### config.mk
export PLATFORM = ihp-sg13g2
export DESIGN_NAME = clkdiv_bank
export DESIGN_NICKNAME = d
export VERILOG_FILES = /design/src/rtl/clkdiv_bank.sv
export SDC_FILE = /design/constraint.sdc
export NUM_CORES = 1
export LEC_CHECK = 0
export BUFFER_PORTS_ARGS = -buffer_cell sg13g2_buf_2
export CAP_MARGIN = 30
export CORE_ASPECT_RATIO = 0.5
export CORE_MARGIN = 20
export CORE_UTILIZATION = 40
export DETAILED_ROUTE_END_ITERATION = 8
export PLACE_DENSITY = 0.67
export SLEW_MARGIN = 15
export SYNTH_ARGS = -nofsm -noshare
export SYNTH_HDL_FRONTEND = slang
export SYNTH_SLANG_ARGS = --single-unit
export TNS_END_PERCENT = 50
### constraint.sdc
create_clock -name sys_clk -period 4.7 [get_ports sys_clk]
set_input_delay 0 -clock sys_clk [delete_from_list [all_inputs] [get_ports sys_clk]]
set_output_delay 0 -clock sys_clk [all_outputs]
set_load 0.05 [all_outputs]
### src/rtl/clkdiv_bank.sv
// -----------------------------------------------------------------------------
// clkdiv_bank
//
// Purpose:
//    Bank of NUM_CH independent integer clock-enable dividers that all run on
//    one clock. Channel i produces a one-cycle strobe on ce_out[i] once every
//    P = max(D[i],1) cycles, where D[i] is its programmable divide ratio.
//    After reset the outputs stay idle until a start-up settle count of
//    LOCK_CYCLES edges has elapsed. After that, locked goes high and the
//    enabled channels start counting.
//
// Optional feature:
//    CLKDIV_BANK_PHASE_EN  when defined, adds output ph_out. ph_out[i] toggles
//                          on every ce_out[i] strobe, so it is a square wave
//                          with period 2P.
//
// Ports:
//    sys_clk  in   1       block clock, all logic on the rising edge
//    sys_rst  in   1       synchronous active-high reset
//    cfg_we   in   1       divide-ratio write strobe
//    cfg_ch   in   CH_W    channel addressed by the write (out-of-range ignored)
//    cfg_div  in   DIV_W   new divide ratio
//    ch_en    in   NUM_CH  per-channel run enable
//    sync     in   1       restart all channel counters together
//    ph_out   out  NUM_CH  per-channel half-rate phase (CLKDIV_BANK_PHASE_EN only)
//    ce_out   out  NUM_CH  per-channel registered one-cycle clock-enable strobe
//    locked   out  1       registered, high once start-up count has completed
// -----------------------------------------------------------------------------
module clkdiv_bank #(
   parameter int NUM_CH      = 4,
   parameter int DIV_W       = 16,
   parameter int DIV_INIT    = 2,
   parameter int LOCK_CYCLES = 256,
   localparam int CH_W       = (NUM_CH > 1) ? $clog2(NUM_CH) : 1
) (
   input  logic              sys_clk,
   input  logic              sys_rst,
   input  logic              cfg_we,
   input  logic [CH_W-1:0]   cfg_ch,
   input  logic [DIV_W-1:0]  cfg_div,
   input  logic [NUM_CH-1:0] ch_en,
   input  logic              sync,
`ifdef CLKDIV_BANK_PHASE_EN
   output logic [NUM_CH-1:0] ph_out,
`endif
   output logic [NUM_CH-1:0] ce_out,
   output logic              locked
);

   // Lock counter is wide enough to hold LOCK_CYCLES-1 for any legal value.
   localparam int               LK_W    = $clog2(LOCK_CYCLES + 1);
   localparam logic [LK_W-1:0]  LK_LAST = LK_W'(LOCK_CYCLES - 1);
   localparam logic [DIV_W-1:0] DIV_RST = DIV_W'(DIV_INIT);

   // Last counter value of a period: P-1 with P = max(D,1).
   // Ratios 0 and 1 both give 0, so the channel strobes every cycle.
   function automatic logic [DIV_W-1:0] period_last(input logic [DIV_W-1:0] div);
      logic [DIV_W-1:0] last;
      if (div == {DIV_W{1'b0}}) begin
         last = {DIV_W{1'b0}};
      end else begin
         last = div - DIV_W'(1);
      end
      return last;
   endfunction

   // ---------------------------------------------------------------------
   // State
   // ---------------------------------------------------------------------
   logic                r_locked;
   logic [LK_W-1:0]     r_lock_cnt;
   logic [DIV_W-1:0]    r_div [NUM_CH];
   logic [DIV_W-1:0]    r_cnt [NUM_CH];
   logic [NUM_CH-1:0]   r_ce;

   // ---------------------------------------------------------------------
   // Next-state nets
   // ---------------------------------------------------------------------
   logic                w_locked_nxt;
   logic [LK_W-1:0]     w_lock_cnt_nxt;
   logic [DIV_W-1:0]    w_div_nxt [NUM_CH];
   logic [DIV_W-1:0]    w_cnt_nxt [NUM_CH];
   logic [DIV_W-1:0]    w_last    [NUM_CH];
   logic [NUM_CH-1:0]   w_ce_nxt;
   logic [NUM_CH-1:0]   w_wr_sel;
   logic [NUM_CH-1:0]   w_clr;
   logic                w_cfg_hit;

   // A write to a channel number that does not exist is dropped entirely.
   assign w_cfg_hit = cfg_we && (32'(cfg_ch) < NUM_CH);

   // Lock sequencer: count edges since reset, then latch locked until next reset
   always_comb begin
      w_lock_cnt_nxt = r_lock_cnt;
      w_locked_nxt   = r_locked;
      if (r_locked) begin
         w_lock_cnt_nxt = r_lock_cnt;
         w_locked_nxt   = 1'b1;
      end else if (r_lock_cnt == LK_LAST) begin
         w_lock_cnt_nxt = r_lock_cnt;
         w_locked_nxt   = 1'b1;
      end else begin
         w_lock_cnt_nxt = r_lock_cnt + LK_W'(1);
         w_locked_nxt   = 1'b0;
      end
   end

   // Per-channel period end value and write decode
   always_comb begin
      w_wr_sel = {NUM_CH{1'b0}};
      for (int i = 0; i < NUM_CH; i++) begin
         w_last[i] = period_last(r_div[i]);
         if (w_cfg_hit && (32'(cfg_ch) == i)) begin
            w_wr_sel[i] = 1'b1;
         end else begin
            w_wr_sel[i] = 1'b0;
         end
      end
   end

   // Per-channel divider: ratio update, counter advance/wrap and strobe decode
   always_comb begin
      w_ce_nxt = {NUM_CH{1'b0}};
      w_clr    = {NUM_CH{1'b0}};
      for (int i = 0; i < NUM_CH; i++) begin
         w_div_nxt[i] = r_div[i];
         w_cnt_nxt[i] = r_cnt[i];

         if (w_wr_sel[i]) begin
            w_div_nxt[i] = cfg_div;
         end else begin
            w_div_nxt[i] = r_div[i];
         end

         // Any restart condition parks the counter at 0 and blocks the
         // strobe. A freshly written channel therefore starts a full new
         // period with the new ratio.
         w_clr[i] = sync || w_wr_sel[i] || !r_locked || !ch_en[i];

         if (w_clr[i]) begin
            w_cnt_nxt[i] = {DIV_W{1'b0}};
            w_ce_nxt[i]  = 1'b0;
         end else if (r_cnt[i] >= w_last[i]) begin
            // >= rather than == so a counter can never run past the end.
            w_cnt_nxt[i] = {DIV_W{1'b0}};
            w_ce_nxt[i]  = 1'b1;
         end else begin
            w_cnt_nxt[i] = r_cnt[i] + DIV_W'(1);
            w_ce_nxt[i]  = 1'b0;
         end
      end
   end

   // State registers with synchronous reset taking priority over all inputs
   always_ff @(posedge sys_clk) begin
      if (sys_rst) begin
         r_locked   <= 1'b0;
         r_lock_cnt <= {LK_W{1'b0}};
         r_ce       <= {NUM_CH{1'b0}};
         for (int i = 0; i < NUM_CH; i++) begin
            r_div[i] <= DIV_RST;
            r_cnt[i] <= {DIV_W{1'b0}};
         end
      end else begin
         r_locked   <= w_locked_nxt;
         r_lock_cnt <= w_lock_cnt_nxt;
         r_ce       <= w_ce_nxt;
         for (int i = 0; i < NUM_CH; i++) begin
            r_div[i] <= w_div_nxt[i];
            r_cnt[i] <= w_cnt_nxt[i];
         end
      end
   end

`ifdef CLKDIV_BANK_PHASE_EN
   logic [NUM_CH-1:0] r_ph;
   logic [NUM_CH-1:0] w_ph_nxt;

   // Phase next state: toggle with each strobe, park low whenever the channel is idle
   always_comb begin
      w_ph_nxt = r_ph;
      for (int i = 0; i < NUM_CH; i++) begin
         if (sync || !r_locked || !ch_en[i]) begin
            w_ph_nxt[i] = 1'b0;
         end else begin
            w_ph_nxt[i] = r_ph[i] ^ w_ce_nxt[i];
         end
      end
   end

   // Phase register
   always_ff @(posedge sys_clk) begin
      if (sys_rst) begin
         r_ph <= {NUM_CH{1'b0}};
      end else begin
         r_ph <= w_ph_nxt;
      end
   end

   assign ph_out = r_ph;
`endif

   assign ce_out = r_ce;
   assign locked = r_locked;

endmodule
==> results of run 1 <==
-- sequential cells by signal, summed over array words and instances (netlist names) --
name,flops
r_div,64
r_lock_cnt,9
locked,1
ce_out,4
r_cnt,64
-- power breakdown --
part	internal, W	total, W	switching, W
clock network	0.00152	0.00206	0.000540
registers	0.00166	0.00168	0.0000165
logic	0.0000559	0.000144	0.0000880
-- worst paths after layout --
kind          startpoint     endpoint  slack (ns)  cells after the start
max reg2reg  r_div[1][0]  r_cnt[1][5]        2.22                     12
min                 sync    ce_out[0]        0.03                      4
max          r_div[1][0]  r_cnt[1][5]        2.22                     12
min reg2reg  r_div[3][3]  r_div[3][3]        0.29                      2
-- routing by layer --
metal,vias up,share of wire,track usage
Metal1,4358,-,-
Metal2,3622,0.55,0.1741
Metal3,200,0.41,0.09645
Metal4,0,0.036,0.002209
Metal5,-,0,0
-- per-stage QoR --
step                area (sq um)  worst slack [ns]  utilization  instances
finish                     20220             2.222       0.4961       1380
global route               20220             1.971       0.4961       1380
CTS                        20220             2.236       0.4961       1380
detailed placement         17590             2.253       0.4317       1297
global placement           17590             2.326       0.4317       1297
floorplan                  18060             2.928            -       1342
-- cells by family after synthesis --
logic type,Yosys count,synth area share
other cells,1,0.0004261
buf+inv,182,0.08246
compound gates,256,0.1511
simple gates,538,0.2859
flops,142,0.4084
xor+xnor,74,0.06307
mux,8,0.008523
-- synthesized netlist by cell type, drive strengths merged (16+ instances only) --
library cell and instances:
nand2 176, dfrbpq 142, a21oi 123, buf 122, nor2 86, nor3 74, o21ai 71, inv 60
nand3 45, xnor2 43, nand2b 32, xor2 31, nor2b 28, a21o 25, a221oi 23, or2 17
nand4 16
-- critical path, stage by stage, from the launching register on --
cell	delay (ns)
dfrbpq_1	0.21
or3_1	0.24
nor4_2	0.30
buf_1	0.22
nand3_1	0.22
mux2_1	0.18
a22oi_1	0.09
o21ai_1	0.10
nor4_2	0.17
a21oi_2	0.11
buf_1	0.19
buf_1	0.20
nor3_1	0.12
-- cell type report --
class	count	area share
clock buffer	49	0.1099
clock inverter	14	0.003770
inverter	60	0.01616
multi-input combinational	876	0.4286
sequential	142	0.3441
tie	142	0.05098
timing repair buffer	97	0.04649
==> flow_summary.ini, run 1 <==
[clocking]
cts_tree = done
clk_latency_ns = 0.29
cts_hold_buf = 20
cts_buffers = 49
cts_sinks = 142
clockBufferDepth = 3
clkSlewWorstSetupHoldPaths_ns = 0.02
ctsResizeCount = 0
cts-root-buf = buf_16
htree_levels = 5
cts_setup_buffers = 0

[yosys]
yosys.area.top_type = dfrbpq_1
synthCells = 1201
synth.area.top_cells = dfrbpq_1, nand2_1, a21oi_1
avgSynthCellArea_sq_um = 14.18
yosysWarningCount = 1
syn-cell-area_sq_um = 17030
yosys.area.top_type_share = 0.4084
yosysSeqAreaShare = 0.4084
synth-seq-cells = 142
synth_flop_cell = dfrbpq_1
yosys.cell_types.count = 33

[sta]
hold_viol = 0
setup_viol = 0
tightest_slew_ns = 0.5178
skew_ns = 0.01142
drv_slew = 0
slew_headroom = 0.7935
hold_slack_ns = 0.03392
rsz0062_at_grt = false
fmax_mhz = 403.6
finalCritPeriodShare = 0.5272
setup_tns_ns = 0
drv_fanout = 1
period_needed_ns = 2.478

[grt]
grt_max_degree = 17
grt_pass1_wl_mm = 49.95
grt-ovfl-total = 0
track_usage = 0.06569
grt_pass1_vias = 8119
antenna_found_initial = 0

[cells_and_area]
nFillCells = 2326
syn2layout_area_growth_pct = 18.70
antenna_cells = 0
nNetsFinal = 1394
register_area_sq_um = 6956
multi_input_area_sq_um = 8664
layout_common_cells = nand2_1, dfrbpq_1, tiehi
final_common_cell = nand2_1
drive_above_1_share = 0.08116

[drt]
wl_metal4_mm = 1.094
drtIter0Drc = 431
via_per_inst = 5.928
wl_per_cell_microns = 21.97
vias = 8180
metal2_length_mm = 16.79
detail-route-antenna-nets = 0
dr_wl_metal3_mm = 12.43
drt_pass1_iterations = 5
post-route-drc-count = 0
wl_mm = 30.31

[power]
cellPowerDensity_nw_per_um2 = 191.9
power.leakage_nw = 1402
ir_worst_vdd_uv = 4828
p_total_w = 0.003879

[critical_path]
endpoint_kind = flop
crit_type = reg -> reg
cp_max_fo = 8
required_ns = 4.86
critical_path_arrival_ns = 2.64
cp-start-kind = flop

[min_path]
min_path_type = in -> reg

[die]
rows = 37
ios = 31
die_w_microns = 331.8
coreArea_sq_um = 40750
n_tap_cell = 0
initial_core_util = 0.4180
die_h_microns = 185.9
die_area_sq_um = 61690

[placed_design]
dp_hpwl_mm = 22.34
place_congestion = 0.4618
io_buffers = 30

[run_status]
violations = max-fanout violations
outcome = complete, but fails checks

[flow_run]
drv_cap = 0
Power figures use the tool's default switching activity.
==> run 2: changes to the inputs <==
--- a/config.mk
+++ b/config.mk
@@ -5,13 +5,14 @@
 export SDC_FILE = /design/constraint.sdc
 export NUM_CORES = 1
 export LEC_CHECK = 0
+export ABC_AREA = 1
 export BUFFER_PORTS_ARGS = -buffer_cell sg13g2_buf_2
 export CAP_MARGIN = 30
 export CORE_ASPECT_RATIO = 0.5
 export CORE_MARGIN = 20
 export CORE_UTILIZATION = 40
 export DETAILED_ROUTE_END_ITERATION = 8
-export PLACE_DENSITY = 0.67
+export PLACE_DENSITY = 0.7
 export SLEW_MARGIN = 15
 export SYNTH_ARGS = -nofsm -noshare
 export SYNTH_HDL_FRONTEND = slang
==> constraint.sdc (replaced) <==
create_clock -name sys_clk -period 2.1 [get_ports sys_clk]
set_input_delay 0 -clock sys_clk [delete_from_list [all_inputs] [get_ports sys_clk]]
set_output_delay 0 -clock sys_clk [all_outputs]
set_load 0.05 [all_outputs]
==> run 2 against run 1 <==
- the flow still finishes with violations (max-fanout violations)
- die area down 12%
- critical path type unchanged
- synthesized cell count down 16%
- area after synthesis down 14%
- largest cell class is now registers
- non-clock buffer count up 25
- largest power group is now registers
- clock power up 58%
- sequential share of layout area up 4.0 points
- fmax up 20%
- global-route usage down 0.57 points
- flip-flop and latch count unchanged
- routed wire length down 18%
==> flow_summary.ini, run 2 <==
[run_status]
outcome = complete, but fails checks
violations = max-fanout violations

[critical_path]
critPathBufInv = 1
cp_slowest_stage_delay_ns = 0.22
slowest_stage = nand3_1
crit_type = reg -> reg
crit_top_cell = nor2_2
path_cells = nor2_2, nand4_1, nor3_2, nand3_1, nor2_2, nand2_2, nor2_2, nand3_1, nand3_1, nand3_1, nor2_2, nand2_2, nand2_2, nand2_2, buf_8, nor2_2
crit_family = simple AND/OR/NAND/NOR gates
required_ns = 2.34
endpoint_kind = flop
cp-start-kind = flop
critical_path_arrival_ns = 2.30
cp_max_fo = 8

[grt]
grt-ovfl-total = 0
grt_pass1_wl_mm = 39.79
grt_pass1_vias = 6668
antenna_found_initial = 0
grt_max_degree = 17
track_usage = 0.06001

[clocking]
clk_latency_ns = 0.37
htree_levels = 5
cts-root-buf = buf_8
cts_sinks = 142
cts_tree = done
cts_buffers = 49
clockBufferDepth = 3
clkSlewWorstSetupHoldPaths_ns = 0.03

[sta]
drv_fanout = 1
tightest_slew_ns = 0.5017
setup_tns_ns = 0
drv_slew = 0
hold_viol = 0
fmax_mhz = 485.2
period_needed_ns = 2.061
skew_ns = 0.006313
slew_headroom = 0.7999
rsz0062_at_grt = true
setup_viol = 0
finalCritPeriodShare = 0.9814
setup_ws_ns = 0.03912

[placed_design]
dp_slack_ns = -0.02305
dp_cells = 1189
placed_area_sq_um = 15830
io_buffers = 30
place_congestion = 0.4560
dp_hpwl_mm = 18.50

[yosys]
avgSynthCellArea_sq_um = 14.47
synth.area.top_cells = dfrbpq_1, nand2_1, xnor2_1
yosys.area.top_type_share = 0.4774
synth-seq-cells = 142
yosysSeqAreaShare = 0.4774
yosys.cell_types.count = 32
yosys.area.top_type = dfrbpq_1
syn-cell-area_sq_um = 14570
synth_common_cells = nand2_1, dfrbpq_1, inv_1
synthCells = 1007
yosysWarningCount = 1
yosys.cell_count.top_type = nand2_1
synth_flop_cell = dfrbpq_1

[power]
cellPowerDensity_nw_per_um2 = 407.4
seq_power_share = 0.510
power.leakage_nw = 1137
netSwitchingPower_w = 0.001237
combPwrFrac = 0.047
p_int_w = 0.006144
swShare = 0.1676
clockPowerShare = 0.442
ir_worst_vdd_uv = 7976

[drt]
drt_pass1_iterations = 4
drtIter0Drc = 237
post-route-drc-count = 0
wl_mm = 25.00
wl_per_cell_microns = 19.26
metal2_length_mm = 14.17
detail-route-antenna-nets = 0
wl_metal4_microns = 652
vias = 6795
via_per_inst = 5.235
dr_wl_metal3_mm = 10.18

[die]
coreArea_sq_um = 34670
rows = 34
die_w_microns = 309.9
initial_core_util = 0.4203
ios = 31
die_area_sq_um = 54220
n_tap_cell = 0
die_h_microns = 175.0

[cells_and_area]
antenna_cells = 0
layout_common_cells = nand2_1, tiehi, dfrbpq_1
stdcell_count = 1298
syn2layout_area_growth_pct = 24.37
top_regs = r_cnt x64, r_div x64, r_lock_cnt x9
drive_above_1_share = 0.1333
nNetsFinal = 1312
final_area_sq_um = 18120

[min_path]
min_path_type = in -> reg

[flow_run]
drv_cap = 0
-- run 2: cell count changes in the layout (fill, tap and decap cells not counted), moves of 17 or more --
cell / change
xnor2_1: +23
nor3_2: -17
nand2_1: -34
nor2_2: +45
nor3_1: -38
buf_16: -33
a221oi_1: -22
nand2_2: +20
inv_1: +63
a21o_1: -23
buf_8: +36
-- run 2: what timing repair did --
item,CTS,global route
hold buffers,21,0
pin swaps,0,27
endpoints found under the setup margin,11,56
resized for setup,2,38
endpoints found under the hold margin,72,0
setup buffers,3,24
-- run 2: cell type report --
cell class              count  area (sq um)
flip-flops and latches    142          6964
clock inverters            14         76.20
fillers                  1942         16550
clock buffers              49          1504
inverters                 126         691.3
repair buffers            122          1221
tie cells                 142          1031
multi-input cells         703          6635
-- run 2: worst register-to-register path, stage by stage, from the launching register on --
cell	delay, ns
dfrbpq_2	0.19
nor2_2	0.10
nand4_1	0.18
nor3_2	0.14
nand3_1	0.15
nor2_2	0.11
nand2_2	0.08
nor2_2	0.10
nand3_1	0.22
nand3_1	0.12
nand3_1	0.11
nor2_2	0.08
nand2_2	0.06
nand2_2	0.04
nand2_2	0.10
buf_8	0.12
nor2_2	0.06
-- run 2: cells by family after synthesis --
kind of cell / Yosys count / synth area share
AOI/OAI and AO/OA: 200 / 0.1271
xor gates and xnor gates: 81 / 0.08069
buffers and inverters: 161 / 0.07322
DFF: 142 / 0.4774
other: 1 / 0.0004981
and+or+nand+nor: 422 / 0.2411
-- run 2: stage by stage --
step                        util  hold WS, ns  power (W)
after floorplan                -       0.1033   0.004017
after global placement    0.4567       0.2152   0.004091
after detailed placement  0.4567       0.2163   0.004102
after CTS                 0.5133     0.003241   0.007388
after global routing      0.5227      0.03060   0.007582
final                     0.5227      0.02352   0.007382
-- run 2: final timing paths --
kind / start / endpoint / slack (ns) / cells past startpoint
worst min-delay path: cfg_ch[0] / r_div[1][1] / 0.02 / 3
worst max register to register: r_div[0][1] / r_cnt[0][1] / 0.04 / 16
worst min register to register: r_cnt[3][0] / r_cnt[3][0] / 0.30 / 1
worst max-delay path: r_div[0][1] / r_cnt[0][1] / 0.04 / 16
-- run 2: per-layer routing --
| layer | share of wire | up-vias | track usage |
|---|---|---|---|
| Metal1 | - | 3748 | - |
| Metal2 | 0.57 | 2909 | 0.1536 |
| Metal3 | 0.41 | 138 | 0.09277 |
| Metal4 | 0.026 | 0 | 0.0006357 |
| Metal5 | 0 | - | 0 |
-- run 2: power groups by stage --
| stage | Sequential, W | Combinational (W) | Clock, W |
|---|---|---|---|
| 2_1_floorplan | 0.00379 | 0.000231 | 0 |
| 4_1_cts | 0.00377 | 0.000334 | 0.00329 |
| 6_report | 0.00377 | 0.000350 | 0.00326 |
| 3_5_place_dp | 0.00380 | 0.000307 | 0 |
| 5_1_grt | 0.00377 | 0.000397 | 0.00341 |
| 3_3_place_gp | 0.00379 | 0.000298 | 0 |
==> run 3: changes to the inputs <==
--- a/config.mk
+++ b/config.mk
@@ -10,9 +10,9 @@
 export CAP_MARGIN = 30
 export CORE_ASPECT_RATIO = 0.5
 export CORE_MARGIN = 20
-export CORE_UTILIZATION = 40
+export CORE_UTILIZATION = 42
 export DETAILED_ROUTE_END_ITERATION = 8
-export PLACE_DENSITY = 0.7
+export PLACE_DENSITY = 0.72
 export SLEW_MARGIN = 15
 export SYNTH_ARGS = -nofsm -noshare
 export SYNTH_HDL_FRONTEND = slang
==> run 3 against run 2 <==
- the flow still finishes with violations (max-fanout violations)
- routed wire length grew 0.16%
- critical path depth is 1 higher
- die area decreased by 3.9%
- non-clock buffer count up 12
- largest power group unchanged
==> flow_summary.ini, run 3 (synthesis results as in run 2) <==
[critical_path]
slowest_stage = nand4_1
r2r_cells = 17
critPathBufInv = 3
crit_top_cell = nand2_2
cp.depth = 17
path_cells = inv_1, nand4_1, nor3_2, nand3_1, nor2_2, nand2_2, nor2_2, nand3_1, buf_2, a21oi_2, nor2_1, nor2_2, nand2_2, nand2_2, nand2_2, buf_8, nor2_1
critical_path_arrival_ns = 2.24
crit_family = simple AND/OR/NAND/NOR gates
cp_max_fo = 8
crit_type = reg -> reg
cp_slowest_stage_delay_ns = 0.19
required_ns = 2.34
cp-start-kind = flop
endpoint_kind = flop

[drt]
wl_per_cell_microns = 19.11
vias = 6984
drtIter0Drc = 263
metal2_length_mm = 14.01
drt_pass1_iterations = 4
dr_wl_metal3_mm = 9.962
wl_metal4_mm = 1.053
via_per_inst = 5.331
post-route-drc-count = 0
detail-route-antenna-nets = 0
wl_mm = 25.04

[grt]
track_usage = 0.06296
grt_max_degree = 17
antenna_found_initial = 0
grt_pass1_vias = 6728
grt_pass1_wl_mm = 39.74
grt-ovfl-total = 0

[placed_design]
placed_area_sq_um = 15880
dp_cells = 1197
place_congestion = 0.4721
dp_hpwl_mm = 18.32
dp_slack_ns = 0.04183
io_buffers = 30

[cells_and_area]
layout_common_cells = tiehi, dfrbpq_1, nand2_1
top_regs = r_cnt x64, r_div x64, r_lock_cnt x9
antenna_cells = 0
drive_above_1_share = 0.1389
final_common_cell = tiehi
nNetsFinal = 1324
final_area_sq_um = 18250
final_util = 0.5399
stdcell_count = 1310
syn2layout_area_growth_pct = 25.25

[clocking]
cts-root-buf = buf_8
clk_latency_ns = 0.37
clkSlewWorstSetupHoldPaths_ns = 0.03
cts_tree = done
cts_sinks = 142
cts_buffers = 49
clockBufferDepth = 3
htree_levels = 5

[sta]
skew_ns = 0.008535
period_needed_ns = 2.005
slew_headroom = 0.8627
drv_slew = 0
finalCritPeriodShare = 0.9548
hold_viol = 0
setup_ws_ns = 0.09487
setup_viol = 0
tightest_slew_ns = 0.3442
fmax_mhz = 498.7
drv_fanout = 1
rsz0062_at_grt = true

[die]
n_tap_cell = 0
coreArea_sq_um = 33810
die_h_microns = 171.7
die_area_sq_um = 52100
ios = 31
initial_core_util = 0.4310
die_w_microns = 303.4
rows = 34

[power]
power.leakage_nw = 1077
cellPowerDensity_nw_per_um2 = 404.7
p_total_w = 0.007386
ir_worst_vdd_uv = 10120

[min_path]
hold_depth = 4
min_path_type = in -> reg

[run_status]
outcome = complete, but fails checks
violations = max-fanout violations

[flow_run]
drv_cap = 0
==> run 3: changes by cell type in the layout (fill, tap and decap cells not counted), sizes merged <==
cell / previous run / this run
dlygate4sd3: 21 / 22
buf: 150 / 161
==> run 3: worst reg2reg max path, stage by stage, from the launching register on <==
cell and delay [ns]:
dfrbpq_1 0.16, inv_1 0.08, nand4_1 0.19, nor3_2 0.15, nand3_1 0.16, nor2_2 0.11
nand2_2 0.07, nor2_2 0.10, nand3_1 0.15, buf_2 0.12, a21oi_2 0.08, nor2_1 0.05
nor2_2 0.06, nand2_2 0.06, nand2_2 0.04, nand2_2 0.12, buf_8 0.12, nor2_1 0.06
==> run 3: per-layer routing <==
layer	GRT usage	share of wire
Metal2	0.1652	0.56
Metal3	0.09450	0.40
Metal4	0.001368	0.042
Metal5	0	0.00032
==> run 3: worst paths after layout <==
path	start	slack [ns]	end
max reg2reg	r_div[0][2]	0.09	r_cnt[0][0]
max	r_div[0][2]	0.09	r_cnt[0][0]
min	sync	0.02	ce_out[3]
min reg2reg	r_lock_cnt[8]	0.30	r_lock_cnt[8]
==> run 3: stage by stage <==
stage	TNS (ns)	hold WS (ns)
2_1_floorplan	0	0.1033
3_3_place_gp	0	0.2164
3_5_place_dp	0	0.2237
4_1_cts	0	0.006149
5_1_grt	-1.841	0.01995
6_report	0	0.01569
==> run 3: power by group <==
group,switching [W],internal [W],total [W]
sequential,0.0000328,0.00374,0.00377
clock,0.000982,0.00228,0.00326
combinational,0.000221,0.000138,0.000359
total,0.00124,0.00615,0.00739
==> run 3: layout make-up <==
cell class / instances / area [sq um]
clock buffer: 49 / 1504
clock inverter: 14 / 76.20
fill: 1868 / 15550
inverter: 126 / 693.1
multi-input combinational: 703 / 6659
sequential: 142 / 6964
tie: 142 / 1031
timing repair buffer: 134 / 1325
==> run 3: timing repair <==
item | 4_1_cts | 5_1_grt
setup buffers | 0 | 28
setup endpoints to repair | 0 | 61
hold endpoints to repair | 73 | 0
hold buffers | 22 | 0
resized for setup | 0 | 54
